`config.mk`:
```
export PLATFORM = asap7
export DESIGN_NAME = adder_arbiter
export DESIGN_NICKNAME = d
export VERILOG_FILES = /design/src/rtl/adder_arbiter.sv
export SDC_FILE = /design/constraint.sdc
export NUM_CORES = 1
export LEC_CHECK = 0
export BUFFER_PORTS_ARGS = -buffer_cell BUFx2_ASAP7_75t_R
export CAP_MARGIN = 25
export CORE_UTILIZATION = 57
export CORNER = WC
export CTS_CLUSTER_SIZE = 20
export DETAILED_ROUTE_END_ITERATION = 10
export PLACE_DENSITY = 0.9
export REMOVE_ABC_BUFFERS = 1
export SLEW_MARGIN = 5
export SYNTH_ARGS = -nofsm -noshare
export SYNTH_HDL_FRONTEND = slang
export SYNTH_SLANG_ARGS = --single-unit
```
`constraint.sdc`:
```
# times in ps, capacitances in fF
create_clock -name clk -period 1670 [get_ports clk]
set_input_delay 334 -clock clk [delete_from_list [all_inputs] [get_ports clk]]
set_output_delay 334 -clock clk [all_outputs]
set_load 0.5 [all_outputs]
```
`src/rtl/adder_arbiter.sv`:
```
// Round-robin arbiter sharing one 32-bit recursive-doubling adder among NREQ requesters.
// Optional owner lock for chained multi-word operations: define ADDER_ARB_LOCK_EN.
module adder_arbiter #(
  parameter int NREQ = 4,
  parameter int IDW  = 2
) (
  input  logic                 clk,
  input  logic                 rst,
  input  logic [NREQ-1:0]      req_valid,
  input  logic [NREQ*32-1:0]   req_a,
  input  logic [NREQ*32-1:0]   req_b,
  input  logic [NREQ-1:0]      req_lock,
  output logic [NREQ-1:0]      req_ready,
  output logic                 rsp_valid,
  input  logic                 rsp_ready,
  output logic [IDW-1:0]       rsp_id,
  output logic [31:0]          rsp_sum,
  output logic                 rsp_carry,
  output logic [15:0]          ops_count
);

  localparam logic [0:0] ST_EMPTY = 1'b0;
  localparam logic [0:0] ST_FULL  = 1'b1;

  logic [0:0]     state_reg;
  logic [IDW-1:0] ptr_reg;
  logic [IDW-1:0] id_reg;
  logic [31:0]    sum_reg;
  logic           carry_reg;
  logic [15:0]    ops_reg;

  logic [NREQ-1:0] elig;
  logic [IDW-1:0]  win;
  logic            found;
  logic            can_accept;
  logic            grant;
  logic [IDW-1:0]  win_inc;
  logic [31:0]     a_arr [NREQ];
  logic [31:0]     b_arr [NREQ];
  logic [IDW-1:0]  scan_idx [NREQ];
  logic [31:0]     a_sel;
  logic [31:0]     b_sel;
  logic [31:0]     sum_next;
  logic            carry_next;

`ifdef ADDER_ARB_LOCK_EN
  logic           lock_reg;
  logic [IDW-1:0] owner_reg;

  // While locked, only the owner is eligible, even if it is idle.
  assign elig = lock_reg ? (req_valid & (NREQ'(1) << owner_reg)) : req_valid;
`else
  logic unused_lock;

  assign unused_lock = ^req_lock;
  assign elig        = req_valid;
`endif

  genvar gi;
  genvar gl;

  generate
    for (gi = 0; gi < NREQ; gi++) begin : g_req
      logic [IDW:0] pos;

      assign a_arr[gi]    = req_a[32*gi +: 32];
      assign b_arr[gi]    = req_b[32*gi +: 32];
      assign pos          = {1'b0, ptr_reg} + (IDW+1)'(gi);
      assign scan_idx[gi] = (pos >= (IDW+1)'(NREQ)) ? IDW'(pos - (IDW+1)'(NREQ)) : pos[IDW-1:0];
    end
  endgenerate

  // Scan from the farthest offset back to ptr so the nearest eligible requester wins.
  always_comb begin
    win   = ptr_reg;
    found = 1'b0;
    for (int k = NREQ - 1; k >= 0; k--) begin
      if (elig[scan_idx[k]]) begin
        win   = scan_idx[k];
        found = 1'b1;
      end
    end
  end

  assign rsp_valid  = (state_reg == ST_FULL);
  assign can_accept = !rsp_valid || rsp_ready;
  assign grant      = can_accept && found;
  assign req_ready  = grant ? (NREQ'(1) << win) : '0;
  assign win_inc    = (win == IDW'(NREQ - 1)) ? '0 : win + 1'b1;
  assign a_sel      = a_arr[win];
  assign b_sel      = b_arr[win];

  // Kogge-Stone style prefix adder with carry-in of zero.
  logic [5:0][31:0] gen_l;
  logic [4:0][31:0] prop_l;
  logic             unused_prop;

  assign gen_l[0]  = a_sel & b_sel;
  assign prop_l[0] = a_sel ^ b_sel;

  generate
    for (gl = 0; gl < 5; gl++) begin : g_lvl
      for (gi = 0; gi < 32; gi++) begin : g_bit
        if (gi >= (1 << gl)) begin : g_combine
          assign gen_l[gl+1][gi] = gen_l[gl][gi] | (prop_l[gl][gi] & gen_l[gl][gi-(1<<gl)]);
          if (gl < 4) begin : g_prop
            assign prop_l[gl+1][gi] = prop_l[gl][gi] & prop_l[gl][gi-(1<<gl)];
          end
        end else begin : g_pass
          assign gen_l[gl+1][gi] = gen_l[gl][gi];
          if (gl < 4) begin : g_prop
            assign prop_l[gl+1][gi] = prop_l[gl][gi];
          end
        end
      end
    end
  endgenerate

  assign unused_prop = ^prop_l[4][15:0];
  assign sum_next    = prop_l[0] ^ {gen_l[5][30:0], 1'b0};
  assign carry_next  = gen_l[5][31];

  always_ff @(posedge clk) begin
    if (rst) begin
      state_reg <= ST_EMPTY;
      ptr_reg   <= '0;
      id_reg    <= '0;
      sum_reg   <= '0;
      carry_reg <= 1'b0;
      ops_reg   <= '0;
`ifdef ADDER_ARB_LOCK_EN
      lock_reg  <= 1'b0;
      owner_reg <= '0;
`endif
    end else begin
      if (rsp_valid && rsp_ready) begin
        ops_reg <= ops_reg + 16'd1;
      end
      if (grant) begin
        state_reg <= ST_FULL;
        id_reg    <= win;
        sum_reg   <= sum_next;
        carry_reg <= carry_next;
`ifdef ADDER_ARB_LOCK_EN
        if (req_lock[win]) begin
          lock_reg  <= 1'b1;
          owner_reg <= win;
          ptr_reg   <= win;
        end else begin
          lock_reg  <= 1'b0;
          ptr_reg   <= win_inc;
        end
`else
        ptr_reg   <= win_inc;
`endif
      end else if (rsp_valid && rsp_ready) begin
        state_reg <= ST_EMPTY;
      end
    end
  end

  assign rsp_id    = id_reg;
  assign rsp_sum   = sum_reg;
  assign rsp_carry = carry_reg;
  assign ops_count = ops_reg;

endmodule

```
==> results.txt <==
The flow ran to the end, and the final reports show no timing, DRC or antenna violations. The number of pins exceeding their max-slew limit in the final report is 0. The kind of cell with the highest combined delay along the critical path is compound AO/OA/AOI/OAI gates.

The tree is rooted in a BUFx4_ASAP7_75t_R. For the total number of nets in the final design, the log shows 1497. The number of vias per cell after detailed routing was 8.00; the routed via count was 10660. The worst-case IR drop observed on VDD is 880 uV. The number of buffers inserted by post-CTS setup repair was 0. STA classifies the critical path endpoint as a register. The register with the most flip-flops in the layout has 32 of them. The worst pin sits at a relative slew slack of 10.9%. After Yosys synthesis, full adders, half adders and majority gates account for 3.33% of the synthesized area. Clock latency on the worst-skew pair, taken at its later pin, is 85 ps. In this run the horizontal extent of the chip is 16.0 um.

The slew at the pin closest to its max-slew limit is 285 ps. Setup repair after global routing left no endpoint under its margin. After detailed routing, the average wire length per cell comes to 2.22 um. The clock passes through at most 2 buffers. The setup violation total in the final timing report was 0. After Yosys synthesis, XOR and XNOR cells account for 8.43% of the synthesized area. The first detailed-routing pass ran for 4 iterations. At the end of the flow the core is filled with cells to 68.4%.

The layout filler cell count was 1072; the minimum clock period after layout was 1190 ps. The logs give 1735 ps for the data required time of the worst path and 0 for the post-cts repair resize count. Final hold analysis gives a worst-case slack of 98.6 ps. The core footprint was 193 um2. The number of buffers and inverters on the critical path is 3. The run gives 131 um2 as the area of placed instances. Global routing finished with a remaining overflow of 0. The run gives 9569 as the via count of the first global-routing pass. Summed over all cells, the static leakage comes to 1460 nW. Among all stages on the critical path, the largest delay is contributed by BUFx2_ASAP7_75t_R.

The signal on the critical path passes through BUFx2, OR2x2, OAI21x1, OA21x2, BUFx2, AO221x1, AND4x2, FAx1, INVx1, AND3x1, OR4x1, AND4x1, OR4x1, AO31x2, AO21x1, AO211x2, OA211x2. The first global-routing pass estimated 4.57 mm of wire. The cell area that synthesis handed to floorplanning was 112 um2. TritonCTS built the clock tree. The delay of the slowest cell on the worst path was 115 ps. Summing the sequential cell areas from Yosys gives 14.0% of the chip area. The M3 wire length was 1.31 mm. The tools report the post-detailed-route DRC marker count as 0. Summing the areas of all compound-gate instances in the mapped netlist gives 36.2% of the synthesized area. The max capacitance violation total is 0, and the post-route cell area is 132 um2. The H-tree was split into 2 levels. Of all nets on the critical path, the largest fanout is 40. In this run, post-CTS hold repair placed 0 buffers.

The total power density per cell area was 2260 mW/mm2; the maximum clock rate was 840 MHz. For the count of yosys warnings during synthesis, the log shows 1. Synthesis produced a netlist whose cell count is 1001. The floorplan step defined a die boundary enclosing 257 um2. The tools report the total clock sinks as 54.

The count of nets left with antenna violations once routing finished came out at 0. The sum of routed wire segments on M2 was 970 um. The number of flip-flops and latches in the synthesized netlist was 54; the number of top-level pins was 323. The path class of the lowest-slack min-delay path is reg2reg.

The worst path meets setup with 480 ps of slack. The M4 wire length was 444 um. STA classifies the critical path startpoint as a primary input. The pin count of the biggest net entering global routing is 92, and the placement row count is 51. The multi-input combinational cells in the finished layout cover a total of 85.1 um2.

The count of buffers inserted at the top-level ports is 318, and the final critical-path share of the clock period is 71.2%. The finished layout holds 1332 standard cells, fillers aside. For the routability congestion estimate, the log shows 0.583. The initial utilization of the core area, before any placement, comes to 58.4%. TritonCTS created 5 clock buffers. Each instance of the synthesized netlist takes up on average 0.112 um2.

The number of inserted diodes was 0; the pre-CTS setup slack was 402 ps. The detailed router finished its first iteration with 492 violations. Data arrival time of the worst path: 1255 ps.

In this run, distinct cell masters in the synthesized netlist total 40. The overall die height is 16.0 um. The final hold violation count is 0, and the clock transition time at the flip-flop clock pins of the worst setup and hold paths is 46 ps.

In the layout the commonest cells are 327 x BUFx2_ASAP7_75t_R, 140 x AO21x1_ASAP7_75t_R, 110 x AND3x1_ASAP7_75t_R, 70 x AO221x1_ASAP7_75t_R, 70 x AND2x2_ASAP7_75t_R. After detailed routing, the total wire length is 2.96 mm. In the final layout, flip-flops and latches occupy 15.7 um2. The run gives 6.58 ps as the worst clock skew on the final layout. The synthesis-to-finish area growth was 17.2%.

The critical path is of the in2reg type. Of the cells placed in the final design, the portion with a size suffix greater than 1 is 49.7%. Largest family of logic cells by synthesized area: compound AO/OA/AOI/OAI gates. Leaving out fill and tap cells, the most frequent cell in the layout is BUFx2_ASAP7_75t_R.

For this run, the total global-route usage over all layers was measured as 13.2%. The area share of and/or/nand/nor cells after synthesis came out at 27.7%. Summed over all nets, the half-perimeter wirelength after detailed placement is 2.36 mm. After detailed placement, the design holds a cell count of 1324.
[Yosys cell counts]
| cell type | count | area [um2] |
|---|---|---|
| BUFx6f_ASAP7_75t_R | 8 | 1.17 |
| AOI211x1_ASAP7_75t_R | 11 | 1.92 |
| NAND2x1_ASAP7_75t_R | 36 | 3.15 |
| OR4x1_ASAP7_75t_R | 3 | 0.306 |
| AO32x1_ASAP7_75t_R | 2 | 0.233 |
| AO31x2_ASAP7_75t_R | 12 | 2.80 |
| OA21x2_ASAP7_75t_R | 34 | 3.47 |
| DFFHQNx1_ASAP7_75t_R | 54 | 15.7 |
| AND4x2_ASAP7_75t_R | 2 | 0.233 |
| AO22x1_ASAP7_75t_R | 4 | 0.525 |
| OR3x1_ASAP7_75t_R | 54 | 4.72 |
| XOR2x2_ASAP7_75t_R | 35 | 5.61 |
| OA211x2_ASAP7_75t_R | 38 | 4.43 |
| FAx1_ASAP7_75t_R | 1 | 0.204 |
| OR2x2_ASAP7_75t_R | 17 | 1.49 |
| AOI21x1_ASAP7_75t_R | 14 | 1.63 |
| XNOR2x2_ASAP7_75t_R | 23 | 3.69 |
| AO21x2_ASAP7_75t_R | 2 | 0.204 |
| AND2x4_ASAP7_75t_R | 1 | 0.146 |
| AND5x1_ASAP7_75t_R | 1 | 0.117 |
| BUFx2_ASAP7_75t_R | 78 | 5.69 |
| OR5x1_ASAP7_75t_R | 1 | 0.117 |
| INVx1_ASAP7_75t_R | 62 | 2.71 |
| OAI21x1_ASAP7_75t_R | 6 | 0.700 |
| AND3x1_ASAP7_75t_R | 110 | 9.62 |
| AO21x1_ASAP7_75t_R | 141 | 12.3 |
| AO211x2_ASAP7_75t_R | 6 | 1.40 |
| BUFx3_ASAP7_75t_R | 19 | 1.66 |
| AOI221x1_ASAP7_75t_R | 2 | 0.408 |
| AO33x2_ASAP7_75t_R | 1 | 0.146 |
| AND2x2_ASAP7_75t_R | 70 | 6.12 |
| OA222x2_ASAP7_75t_R | 1 | 0.175 |
| NOR2x1_ASAP7_75t_R | 10 | 0.875 |
| AND4x1_ASAP7_75t_R | 37 | 3.78 |
| NAND2x2_ASAP7_75t_R | 1 | 0.146 |
| XNOR2x1_ASAP7_75t_R | 1 | 0.175 |
| NOR3x1_ASAP7_75t_R | 2 | 0.321 |
| AO221x1_ASAP7_75t_R | 71 | 10.4 |
| BUFx4f_ASAP7_75t_R | 3 | 0.350 |
| MAJx2_ASAP7_75t_R | 27 | 3.54 |
[report_power, final]
part	leakage, nW	internal, W	switching, W
combinational	1290	0.000124	0.000103
sequential	150	0.0000454	0.00000496
clock	20.2	0.00000962	0.00000977
[tightest hold or removal path, stage by stage, from the launching register on]
cell and delay (ps):
DFFHQNx1_ASAP7_75t_R 84, AO21x1_ASAP7_75t_R 31, AOI21x1_ASAP7_75t_R 12
[metrics by stage]
stage                     total power, W  setup TNS, ps
after global routing            0.000309              0
after global placement          0.000276              0
after detailed placement        0.000279              0
final                           0.000298              0
after floorplan                 0.000243          -2115
after CTS                       0.000297              0
[cell type report]
cell class | count | area share (%)
multi-input combinational | 777 | 64.6
timing repair buffer | 329 | 18.3
clock inverter | 1 | 0.0553
clock buffer | 7 | 0.775
tap | 102 | 2.26
inverter | 62 | 2.07
sequential | 54 | 11.9
[cell families (layout without fill, tap and decap cells)]
kind of cell | count (synthesis) | in the layout
fa+ha+maj | 28 | 28
buf+inv | 170 | 399
flops | 54 | 54
xor+xnor | 59 | 59
simple gates | 345 | 345
compound gates | 345 | 345
[metal layers]
| layer | vias to the layer above | share of wire [%] | GRT usage [%] |
|---|---|---|---|
| M7 | - | 0 | 0 |
| M6 | 0 | 0 | 0 |
| M5 | 0 | 7.9 | 5.84 |
| M4 | 200 | 15 | 4.79 |
| M3 | 1000 | 44 | 24.8 |
| M2 | 5321 | 33 | 29.0 |
| M1 | 4139 | - | - |
[final timing paths]
check	start	end	slack, ps	depth (start not counted)
setup / recovery	req_valid[0]	rsp_sum[28]	480	17
hold / removal	rsp_sum[19]	rsp_sum[19]	99	2
setup reg to reg	ptr_reg[1]	rsp_sum[21]	653	13
hold reg to reg	rsp_sum[19]	rsp_sum[19]	99	2
Power figures use the tool's default switching activity.
